$ cat src/rtl/inst_mem_pkg.sv
// Shared definitions for the program-memory loader: FSM encoding, NOP word, default address width.
package inst_mem_pkg;

  localparam int ADDR_W_DEFAULT = 6;

  localparam logic [1:0] S_IDLE = 2'd0;
  localparam logic [1:0] S_LOAD = 2'd1;
  localparam logic [1:0] S_HOLD = 2'd2;
  localparam logic [1:0] S_RUN  = 2'd3;

  typedef enum logic [1:0] {
    ST_IDLE = S_IDLE,
    ST_LOAD = S_LOAD,
    ST_HOLD = S_HOLD,
    ST_RUN  = S_RUN
  } state_t;

  localparam logic [31:0] NOP_INST = 32'h0000_0000;

endpackage

$ cat src/rtl/inst_mem_loader_ram.sv
// Byte-wide program store: one synchronous write port and four asynchronous read ports,
// packed so read port 0 lands in the most significant byte of rdata_o.
module byte_ram_4r1w
  import inst_mem_pkg::*;
#(
  parameter int ADDR_W = ADDR_W_DEFAULT,
  parameter int DEPTH  = 2 ** ADDR_W
) (
  input  logic                  clk,
  input  logic                  we_i,
  input  logic [ADDR_W-1:0]     waddr_i,
  input  logic [7:0]            wdata_i,
  input  logic [4*ADDR_W-1:0]   raddr_i,
  output logic [31:0]           rdata_o
);

  logic [7:0] mem_q [DEPTH];

  // Contents are deliberately never cleared; a reload simply overwrites them.
  always_ff @(posedge clk) begin
    if (we_i) begin
      mem_q[waddr_i] <= wdata_i;
    end
  end

  genvar gi;
  generate
    for (gi = 0; gi < 4; gi++) begin : g_rd
      assign rdata_o[8*(3-gi) +: 8] = mem_q[raddr_i[gi*ADDR_W +: ADDR_W]];
    end
  endgenerate

endmodule

$ cat src/rtl/inst_mem_loader.sv
// Program loader in front of the core: streams host bytes into memory while holding the core
// in reset, waits a few cycles, then releases it and serves big-endian 32-bit words.
module inst_mem_loader
  import inst_mem_pkg::*;
#(
  parameter int ADDR_W   = ADDR_W_DEFAULT,
  parameter int DEPTH    = 2 ** ADDR_W,
  parameter int RST_HOLD = 2
) (
  input  logic              clk,
  input  logic              rst_master_n,
  input  logic              ld_start,
  input  logic              ld_valid,
  input  logic [7:0]        ld_data,
  output logic              ld_ready,
  output logic              ld_done,
  output logic [ADDR_W:0]   ld_count,
  output logic              cpu_rst,
  input  logic [ADDR_W-1:0] add_i,
  output logic [31:0]       inst
);

  localparam int CNT_W  = ADDR_W + 1;
  localparam int HOLD_W = 4;
  localparam logic [CNT_W-1:0]  CNT_LAST  = CNT_W'(DEPTH - 1);
  localparam logic [HOLD_W-1:0] HOLD_LOAD = HOLD_W'(RST_HOLD);

  state_t             state_q, state_d;
  logic [CNT_W-1:0]   cnt_q, cnt_d;
  logic [HOLD_W-1:0]  hold_q, hold_d;
  logic               ready_q, ready_d;
  logic               done_q, done_d;
  logic               cpu_rst_q, cpu_rst_d;
  logic               wr_en;
  logic [4*ADDR_W-1:0] rd_addr;
  logic [31:0]        rd_word;

  always_comb begin
    state_d = state_q;
    cnt_d   = cnt_q;
    hold_d  = hold_q;
    wr_en   = 1'b0;
    // A restart pre-empts everything, including a byte offered in the same cycle.
    if (ld_start) begin
      state_d = ST_LOAD;
      cnt_d   = '0;
    end else begin
      case (state_q)
        ST_LOAD: begin
          if (ld_valid) begin
            wr_en = 1'b1;
            cnt_d = cnt_q + CNT_W'(1);
            if (cnt_q == CNT_LAST) begin
              state_d = ST_HOLD;
              hold_d  = HOLD_LOAD;
            end
          end
        end
        ST_HOLD: begin
          if (hold_q == '0) begin
            state_d = ST_RUN;
          end else begin
            hold_d = hold_q - HOLD_W'(1);
          end
        end
        default: ;
      endcase
    end
    ready_d   = (state_d == ST_LOAD);
    done_d    = (state_d == ST_HOLD) || (state_d == ST_RUN);
    cpu_rst_d = (state_d != ST_RUN);
  end

  always_ff @(posedge clk) begin
    if (!rst_master_n) begin
      state_q   <= ST_IDLE;
      cnt_q     <= '0;
      hold_q    <= '0;
      ready_q   <= 1'b0;
      done_q    <= 1'b0;
      cpu_rst_q <= 1'b1;
    end else begin
      state_q   <= state_d;
      cnt_q     <= cnt_d;
      hold_q    <= hold_d;
      ready_q   <= ready_d;
      done_q    <= done_d;
      cpu_rst_q <= cpu_rst_d;
    end
  end

  genvar gi;
  generate
    for (gi = 0; gi < 4; gi++) begin : g_addr
      assign rd_addr[gi*ADDR_W +: ADDR_W] = add_i + ADDR_W'(gi);
    end
  endgenerate

  byte_ram_4r1w #(
    .ADDR_W (ADDR_W),
    .DEPTH  (DEPTH)
  ) u_ram (
    .clk     (clk),
    .we_i    (wr_en && rst_master_n),
    .waddr_i (cnt_q[ADDR_W-1:0]),
    .wdata_i (ld_data),
    .raddr_i (rd_addr),
    .rdata_o (rd_word)
  );

  assign ld_ready = ready_q;
  assign ld_done  = done_q;
  assign ld_count = cnt_q;
  assign cpu_rst  = cpu_rst_q;
  assign inst     = (state_q == ST_RUN) ? rd_word : NOP_INST;

endmodule
$ cat config.mk
export PLATFORM = ihp-sg13g2
export DESIGN_NAME = inst_mem_loader
export DESIGN_NICKNAME = d
export VERILOG_FILES = /design/src/rtl/inst_mem_pkg.sv /design/src/rtl/inst_mem_loader_ram.sv /design/src/rtl/inst_mem_loader.sv
export SDC_FILE = /design/constraint.sdc
export NUM_CORES = 1
export LEC_CHECK = 0
export BUFFER_PORTS_ARGS = -buffer_cell sg13g2_buf_2
export CAP_MARGIN = 20
export CORE_MARGIN = 22
export CORE_UTILIZATION = 50
export DETAILED_ROUTE_END_ITERATION = 16
export PLACE_DENSITY = 0.71
export SYNTH_ARGS = -nofsm -noshare
export SYNTH_HDL_FRONTEND = slang
export SYNTH_SLANG_ARGS = --single-unit
$ cat constraint.sdc
create_clock -name clk -period 3.35 [get_ports clk]
set_clock_uncertainty 0.1 [all_clocks]
set_input_delay 0.5025 -clock clk [delete_from_list [all_inputs] [get_ports clk]]
set_output_delay 0.5025 -clock clk [all_outputs]
set_load 0.1 [all_outputs]
==> flow_summary.json, run 1 <==
{
  "status": "finished with violations",
  "violations": "max-fanout violations, negative setup slack",
  "dp_slack_ns": -0.0789,
  "timing.hold.ws_ns": 0.200,
  "place_area_sq_um": 75100,
  "layout-drive-gt1-share": 0.0762,
  "cp_top_family": "compound AO/OA/AOI/OAI gates",
  "netlist_area_sq_um": 70900,
  "clockBufferDepth": 3,
  "ys_seq_area_frac": 0.364,
  "wl_metal3_microns": 98300,
  "drt-metal2-wl_microns": 84800,
  "die_y_microns": 420,
  "max-cap-violations": 0,
  "hold_path_startpoint": "hold_q[3]$_SDFFE_PN0P_",
  "critPathArrivalTime_ns": 2.79,
  "ant_nets": 0,
  "yosys_register_bits": 527,
  "rows": 99,
  "fillers": 7331,
  "path_clk_slew_ns": 0.03,
  "relSlewSlack": 0.693,
  "power_frac_seq": 0.518,
  "whs_endpoint": "hold_q[3]$_SDFFE_PN0P_",
  "hold_path_class": "reg2reg",
  "rsz0062_at_grt": "yes",
  "cts_hold_buf": 0,
  "post-synth-top-count-cell": "mux2_1",
  "report.final.slew_viol_count": 0,
  "p_int_mw": 13.5,
  "pwr-share-clk": 0.379,
  "via_per_inst": 7.63,
  "setup_ws_ns": -0.0380,
  "clock_latency_ns": 0.34,
  "rr_startpoint": "ld_count[0]$_SDFFE_PP0P_",
  "grt_pass1_vias": 33311,
  "p_total_mw": 16.6,
  "r2r_cells": 6,
  "ys_top_cells_by_count": "853 x mux2_1, 527 x dfrbpq_1, 269 x o21ai_1, 267 x nand2_1, 208 x buf_1",
  "cts_root_buf": "buf_16",
  "dieArea_sq_um": 177000,
  "p_per_area_nw_per_um2": 208,
  "max_freq_mhz": 295,
  "slowest_delay_ns": 0.41,
  "grt_usage": 0.152,
  "core_area_sq_um": 141000,
  "cts_tree": "done",
  "synth.top_cells.by_area": "dfrbpq_1 36%, mux2_1 22%, mux4_1 11%",
  "port_buffers": 59,
  "rr_endpoint": "u_ram.mem_q[41][3]$_DFFE_PP_",
  "antenna_found_initial": 0,
  "grt_pass1_wl_microns": 293000,
  "worst_hold_path.num_cells": 1,
  "grt_overflow": 0,
  "path_class": "in2out",
  "dr.pass1.iters": 6,
  "ios": 60,
  "routedWlPerCell_microns": 46.5,
  "wirelength_microns": 213000,
  "drt-initial-drc-count": 3742,
  "dominantRegCellSynth": "dfrbpq_1",
  "dp_hpwl_microns": 169000,
  "vias": 34958,
  "drcViolationCount": 0,
  "start_util": 0.503,
  "synth_cells": 3795,
  "fin_area_sq_um": 79600,
  "p_sw_frac": 0.187,
  "area_growth_pct": 12.3,
  "setup_viol": 1,
  "register_area_sq_um": 25800,
  "grt_max_degree": 17,
  "cp.required_ns": 2.75,
  "gp_congestion": 0.698,
  "worst_setup_path_start_kind": "input port",
  "multi_input_area_sq_um": 38100,
  "p_leak_nw": 4340,
  "max_slew.worst_pin.slew_ns": 0.770,
  "avgSynthCellArea_sq_um": 18.7,
  "combPwrFrac": 0.103,
  "cp.depth": 11,
  "nWellTaps": 0,
  "clock_sinks": 527,
  "yosysTopAreaCell": "dfrbpq_1",
  "die_w_microns": 420,
  "drv_fanout": 1,
  "critPathMaxFanout": 7,
  "diodes": 0,
  "critPathCaptureType": "output pin",
  "yosysUniqueCellTypes": 39,
  "finalHoldViolCount": 0,
  "path_cells": "buf_2, buf_2, and2_1, xnor2_1, buf_1, nand3_1, a221oi_1, a21oi_1, a221oi_1, buf_1, buf_16",
  "critPathBufInv": 5,
  "fin_crit_ns": 3.39,
  "htree_levels": 4,
  "synth_warnings": 1,
  "reg2reg_slack_ns": 1.13,
  "ir_drop_v": 0.00367,
  "period_share": 1.01,
  "nets": 4586,
  "worst_path_max_delay_cell": "a221oi_1",
  "dr_wl_metal4_microns": 25200,
  "numCtsBuffers": 83,
  "power_switching_mw": 3.10,
  "synth_top_area_frac": 0.364
}
[power by group through the flow]
| stage | logic, mW | clock network, mW | registers [mW] |
|---|---|---|---|
| floorplan | 1.23 | 0 | 8.64 |
| global placement | 1.59 | 0 | 8.65 |
| detailed placement | 1.60 | 0 | 8.65 |
| CTS | 1.61 | 6.27 | 8.58 |
| global route | 1.74 | 6.53 | 8.58 |
| finish | 1.70 | 6.28 | 8.58 |
[per-stage QoR]
stage,utilization,TNS (ns),instances
final,0.565,-0.0380,4581
after global routing,0.565,-0.0279,4581
after CTS,0.565,0,4576
after detailed placement,0.533,-0.0941,4478
after global placement,0.533,-0.122,4477
after floorplan,-,0,4321
[flip-flops by register name (all words and copies together), names as in the netlist]
signal / flops
cpu_rst: 1
hold_q: 4
ld_count: 7
ld_ready: 1
state_q: 2
u_ram.mem_q: 512
[worst max-delay path by stage]
stage	from	to	slack [ns]
final	add_i[1]	inst[22]	-0.04
after global routing	add_i[0]	inst[11]	-0.03
after CTS	add_i[1]	inst[13]	0.009
after detailed placement	add_i[0]	inst[0]	-0.08
after global placement	add_i[0]	inst[0]	-0.11
after floorplan	add_i[2]	inst[19]	0.02
[area by class of cell]
cell class,instances,share of cell area
Timing Repair Buffer,718,0.0903
Sequential cell,527,0.324
Clock buffer,97,0.0553
Inverter,41,0.00283
Multi-Input combinational cell,2670,0.479
Clock inverter,1,0.0000684
Tie cell,527,0.0480
[placed cells by master, fill, tap and decap left out, drive strengths merged]
cell type  netlist  final
nor4            23     23
mux4           200    200
and2            73     73
dfrbpq         527    527
xnor2           22     22
tiehi            1    527
and4             1      1
buf            556    815
a21oi          166    166
nand2          268    268
mux2           854    854
nand2b          86     86
a21o            29     29
a22oi          126    126
or4              2      2
or2             31     31
nand3           80     80
nand3b          10     10
or3             10     10
and3             6      6
o21ai          269    269
nor3            61     61
nor2           198    198
xor2             8      8
nor2b           48     48
nand4           22     22
inv             41     42
a221oi          77     77
[what timing repair did]
action / 4_1_cts / 5_1_grt
setup buffers: 0 / 5
resized for setup: 3 / 21
endpoints found under the setup margin: 4 / 13
pin swaps: 1 / 7
[layer usage]
metal | share of wire | global-route usage | vias to the layer above
Metal4 | 0.12 | 0.0258 | 318
Metal5 | 0.023 | 0.00847 | -
Metal2 | 0.40 | 0.324 | 16477
Metal3 | 0.46 | 0.256 | 2824
Metal1 | - | - | 15339
[logic make-up after synthesis]
| family | Yosys count | synth area share |
|---|---|---|
| multiplexers | 1054 | 0.326 |
| AND/OR/NAND/NOR | 919 | 0.109 |
| AO/OA/AOI/OAI | 667 | 0.0960 |
| buffers and inverters | 597 | 0.0982 |
| flip-flops | 527 | 0.364 |
| XOR/XNOR | 30 | 0.00615 |
| other | 1 | 0.000102 |
Power figures use the tool's default switching activity.
==> run 2: changes to the inputs <==
CORE_UTILIZATION = 57   (was 50)
PLACE_DENSITY = 0.79   (was 0.71)
==> flow_summary.json, run 2 (same netlist as run 1, synthesis figures left out) <==
{
  "critPathArrivalTime_ns": 2.76,
  "report.final.slew_viol_count": 0,
  "clock_latency_ns": 0.34,
  "timing.hold.ws_ns": 0.179,
  "setup_viol": 1,
  "cts_root_buf": "buf_16",
  "cp.required_ns": 2.75,
  "layout_common_cells": "853 x mux2_1, 527 x dfrbpq_1, 527 x tiehi",
  "die_y_microns": 397,
  "max_slew.worst_pin.slew_ns": 0.720,
  "dieArea_sq_um": 157000,
  "dp_slack_ns": -0.107,
  "rows": 93,
  "finalNonFillerCells": 4546,
  "numCtsBuffers": 83,
  "place_area_sq_um": 74700,
  "finish.utilization": 0.640,
  "setup_ws_ns": -0.00781,
  "area_growth_pct": 11.8,
  "fin_crit_ns": 3.36,
  "max-cap-violations": 0,
  "drv_fanout": 1,
  "nets": 4551,
  "tns_ns": -0.00781,
  "p_per_area_nw_per_um2": 208,
  "ir_drop_v": 0.00332,
  "port_buffers": 59,
  "nWellTaps": 0,
  "layout-drive-gt1-share": 0.0678,
  "relSlewSlack": 0.713,
  "grt_pass1_wl_microns": 288000,
  "largest_register": "u_ram.mem_q",
  "grt_overflow": 0,
  "max_freq_mhz": 298,
  "ant_nets": 0,
  "crit_start": "add_i[0]",
  "dp_cells": 4443,
  "rr_startpoint": "state_q[1]$_SDFF_PN0_",
  "vias": 35298,
  "period_share": 1.00,
  "dp_hpwl_microns": 164000,
  "htree_levels": 4,
  "violations": "max-fanout violations, negative setup slack",
  "p_total_mw": 16.5,
  "wirelength_microns": 208000,
  "fin_area_sq_um": 79200,
  "final_common_cell": "mux2_1",
  "grt_max_degree": 17,
  "critPathMaxFanout": 8,
  "cts_tree": "done",
  "via_per_inst": 7.76,
  "die_w_microns": 397,
  "antenna_found_initial": 0,
  "clockBufferDepth": 3,
  "largest_reg_flops": 512,
  "drt-initial-drc-count": 4430,
  "drcViolationCount": 0,
  "fillers": 5838,
  "critPathCaptureType": "output pin",
  "start_util": 0.572,
  "diodes": 0,
  "hold_path_startpoint": "hold_q[3]$_SDFFE_PN0P_",
  "p_leak_nw": 3340,
  "path_clk_slew_ns": 0.03,
  "routedWlPerCell_microns": 45.7,
  "finalHoldViolCount": 0,
  "status": "finished with violations",
  "core_area_sq_um": 124000,
  "path_class": "in2out",
  "grt_pass1_vias": 33223,
  "clock_sinks": 527,
  "hold_path_class": "reg2reg",
  "gp_congestion": 0.707,
  "grt_usage": 0.165,
  "ios": 60,
  "dr.pass1.iters": 7,
  "worst_setup_path_start_kind": "input port",
  "cts_hold_buf": 0
}
==> run 2: cell count changes in the layout (fill, tap and decap cells not counted), moves of 2 or more <==
cell,before,now
nor2_2,6,8
buf_4,20,15
nor3_1,59,61
nor2_1,192,190
nor3_2,2,0
buf_1,487,493
buf_2,159,124
==> run 2: worst paths after layout <==
path	to	slack [ns]	cells after the start
setup / recovery	inst[7]	-0.008	13
hold / removal	hold_q[3]$_SDFFE_PN0P_	0.18	1
setup reg to reg	u_ram.mem_q[14][0]$_DFFE_PP_	0.99	8
hold reg to reg	hold_q[3]$_SDFFE_PN0P_	0.18	1
==> run 2: cell type report <==
type / instances / area (sq um) / area share
Sequential cell: 527 / 25800 / 0.326
Multi-Input combinational cell: 2670 / 38100 / 0.481
Clock buffer: 97 / 4400 / 0.0555
Timing Repair Buffer: 683 / 6820 / 0.0861
Inverter: 41 / 225 / 0.00284
Tie cell: 527 / 3820 / 0.0483
Clock inverter: 1 / 5.44 / 0.0000687
==> run 2: metal layers <==
layer | up-vias | share of wire | routed length (microns) | global-route usage
Metal2 | 16255 | 0.39 | 81600 | 0.358
Metal5 | - | 0.035 | 7280 | 0.0145
Metal1 | 15247 | - | - | -
Metal3 | 3344 | 0.43 | 88700 | 0.258
Metal4 | 452 | 0.15 | 30200 | 0.0411
==> run 2: power by group <==
part           switching [mW]  internal [mW]
sequential             0.0316           8.55
clock                    2.03           4.20
combinational           0.980          0.695
==> run 2: critical path: stages <==
cell and delay (ns):
buf_2 0.15, o21ai_1 0.19, buf_2 0.24, buf_1 0.19
nand2_1 0.18, buf_1 0.18, mux2_1 0.16, o21ai_1 0.07
a221oi_1 0.19, a22oi_1 0.18, a221oi_1 0.25, buf_2 0.16
buf_16 0.10
==> run 2: timing repair <==
item / 4_1_cts / 5_1_grt
setup buffers: 0 / 5
gates resized for setup: 1 / 15
pin swaps: 0 / 7
endpoints found under the setup margin: 1 / 13
==> run 3: changes to the inputs <==
SYNTH_HIERARCHICAL = 1   (was unset)
==> flow_summary.json, run 3 <==
{
  "netlist_area_sq_um": 73800,
  "cp.required_ns": 2.75,
  "dp_slack_ns": 0.0311,
  "setup_ws_ns": 0.0352,
  "fillers": 5915,
  "path_cells": "buf_2, buf_2, xor2_1, buf_8, buf_2, buf_2, mux4_1, nor2_1, or3_1, a221oi_1, a21o_1, and2_2, buf_16",
  "die_y_microns": 404,
  "synth_top_area_frac": 0.350,
  "ys_seq_area_frac": 0.350,
  "wl_metal3_microns": 86500,
  "critPathArrivalTime_ns": 2.71,
  "drv_fanout": 1,
  "max_freq_mhz": 302,
  "ir_drop_v": 0.00714,
  "report.final.slew_viol_count": 0,
  "worst_hold_path.num_cells": 2,
  "hold_path_class": "reg2reg",
  "dieArea_sq_um": 163000,
  "finalHoldViolCount": 0,
  "dr_wl_metal4_microns": 16500,
  "yosys_register_bits": 527,
  "layout-drive-gt1-share": 0.0866,
  "routedWlPerCell_microns": 50.8,
  "yosysTopAreaCell": "dfrbpq_1",
  "largest_reg_flops": 512,
  "p_total_mw": 17.2,
  "clock_sinks": 527,
  "ys_top_cells_by_count": "593 x buf_1, 590 x mux2_1, 527 x dfrbpq_1, 524 x mux4_1, 130 x nor2_1",
  "critPathMaxFanout": 8,
  "slowest_delay_ns": 0.41,
  "dr.pass1.iters": 5,
  "finalNonFillerCells": 3627,
  "final_common_cell": "mux2_1",
  "layout_common_cells": "590 x mux2_1, 527 x dfrbpq_1, 527 x tiehi",
  "fin_crit_ns": 3.31,
  "path_class": "in2out",
  "avgSynthCellArea_sq_um": 22.2,
  "grt_usage": 0.143,
  "numCtsBuffers": 83,
  "grt_overflow": 0,
  "htree_levels": 4,
  "dp_cells": 3525,
  "path_clk_slew_ns": 0.02,
  "max_slew.worst_pin.slew_ns": 0.864,
  "crit_top_cell": "buf_2",
  "diodes": 0,
  "rows": 94,
  "critPathCaptureType": "output pin",
  "rsz0062_at_grt": "yes",
  "post-synth-top-count-cell": "buf_1",
  "clock_latency_ns": 0.35,
  "fin_area_sq_um": 78300,
  "cts_tree": "done",
  "gp_congestion": 0.666,
  "period_share": 0.989,
  "core_area_sq_um": 128000,
  "worst_setup_path_start_kind": "input port",
  "dominantRegCellSynth": "dfrbpq_1",
  "multi_input_area_sq_um": 38100,
  "max-cap-violations": 0,
  "antenna_found_initial": 0,
  "dp_hpwl_microns": 145000,
  "area_growth_pct": 6.14,
  "nWellTaps": 0,
  "die_w_microns": 404,
  "wirelength_microns": 184000,
  "grt_pass1_vias": 28355,
  "yosysUniqueCellTypes": 35,
  "clockBufferDepth": 3,
  "place_area_sq_um": 73800,
  "grt_pass1_wl_microns": 257000,
  "grt_max_degree": 17,
  "status": "finished with violations",
  "drcViolationCount": 0,
  "largest_register": "u_ram/mem_q",
  "port_buffers": 59,
  "start_util": 0.578,
  "violations": "max-fanout violations",
  "p_per_area_nw_per_um2": 220,
  "ios": 60,
  "vias": 28863,
  "relSlewSlack": 0.656,
  "ant_nets": 0,
  "finish.utilization": 0.613,
  "synth_cells": 3321,
  "via_per_inst": 7.96,
  "drt-metal2-wl_microns": 78200,
  "drt-initial-drc-count": 3008,
  "synth_warnings": 4,
  "r2r_cells": 7,
  "synth.top_cells.by_area": "dfrbpq_1 35%, mux4_1 27%, mux2_1 15%",
  "cts_hold_buf": 0,
  "register_area_sq_um": 25800,
  "p_leak_nw": 3650,
  "nets": 3632,
  "worst_path_max_delay_cell": "a221oi_1",
  "cts_root_buf": "buf_16",
  "setup_viol": 0
}
-- run 3: cell types whose count changed after synthesis, sizes merged, moves of 34 or more --
cell    before  now
mux4       200  524
buf        556  872
mux2       854  590
nand2      268   61
o21ai      269   87
a21oi      166   46
a22oi      126   55
nor2       198  141
a221oi      77   33
nand3       80   46
-- run 3: layout make-up --
type | instances | share of cell area
Multi-Input combinational cell | 1896 | 0.487
Sequential cell | 527 | 0.330
Timing Repair Buffer | 555 | 0.0769
Clock buffer | 97 | 0.0562
Tie cell | 527 | 0.0488
Inverter | 24 | 0.00178
Clock inverter | 1 | 0.0000695
-- run 3: metrics by stage --
stage	hold WS, ns	TNS [ns]
2_1_floorplan	0.158	0
3_3_place_gp	0.175	0
3_5_place_dp	0.181	0
4_1_cts	0.180	0
5_1_grt	0.181	-0.0160
6_report	0.188	0
-- run 3: repair_timing --
action | CTS | global route
hold endpoints to repair | 0 | 0
endpoints found under the setup margin | 0 | 8
setup buffers | 0 | 5
resized for setup | 0 | 16
-- run 3: worst paths after layout --
| path | slack, ns | end | start |
|---|---|---|---|
| max | 0.04 | inst[20] | add_i[1] |
| min | 0.19 | hold_q[3]$_SDFFE_PN0P_ | hold_q[3]$_SDFFE_PN0P_ |
| max reg2reg | 0.92 | u_ram/mem_q[3][6]$_DFFE_PP_ | state_q[0]$_SDFF_PN0_ |
| min reg2reg | 0.19 | hold_q[3]$_SDFFE_PN0P_ | hold_q[3]$_SDFFE_PN0P_ |
-- run 3: power breakdown --
part,switching (mW),internal [mW]
registers,0.0356,8.57
logic,0.995,1.34
clock network,2.06,4.20
-- run 3: kinds of logic (layout without fill, tap and decap cells) --
| family | after synthesis | count (layout) | share of synthesized area |
|---|---|---|---|
| and+or+nand+nor | 529 | 529 | 0.0635 |
| AOI/OAI and AO/OA | 233 | 233 | 0.0330 |
| buffers and inverters | 896 | 677 | 0.134 |
| other | 2 | 527 | 0.000197 |
| xor gates and xnor gates | 20 | 20 | 0.00394 |
| DFF | 527 | 527 | 0.350 |
| muxes | 1114 | 1114 | 0.416 |
-- run 3: critical path: cells and delay by family --
family                    cells  cell delay, ns
muxes                         1            0.16
and+or+nand+nor               3            0.37
buffers and inverters         6            0.89
AOI/OAI and AO/OA             2            0.62
xor gates and xnor gates      1            0.17
-- run 3: metal layers --
layer / vias up / part of all wire / GRT usage
Metal5: - / 0.017 / 0.00527
Metal4: 201 / 0.090 / 0.0162
Metal2: 13803 / 0.42 / 0.314
Metal1: 13010 / - / -
Metal3: 1849 / 0.47 / 0.243
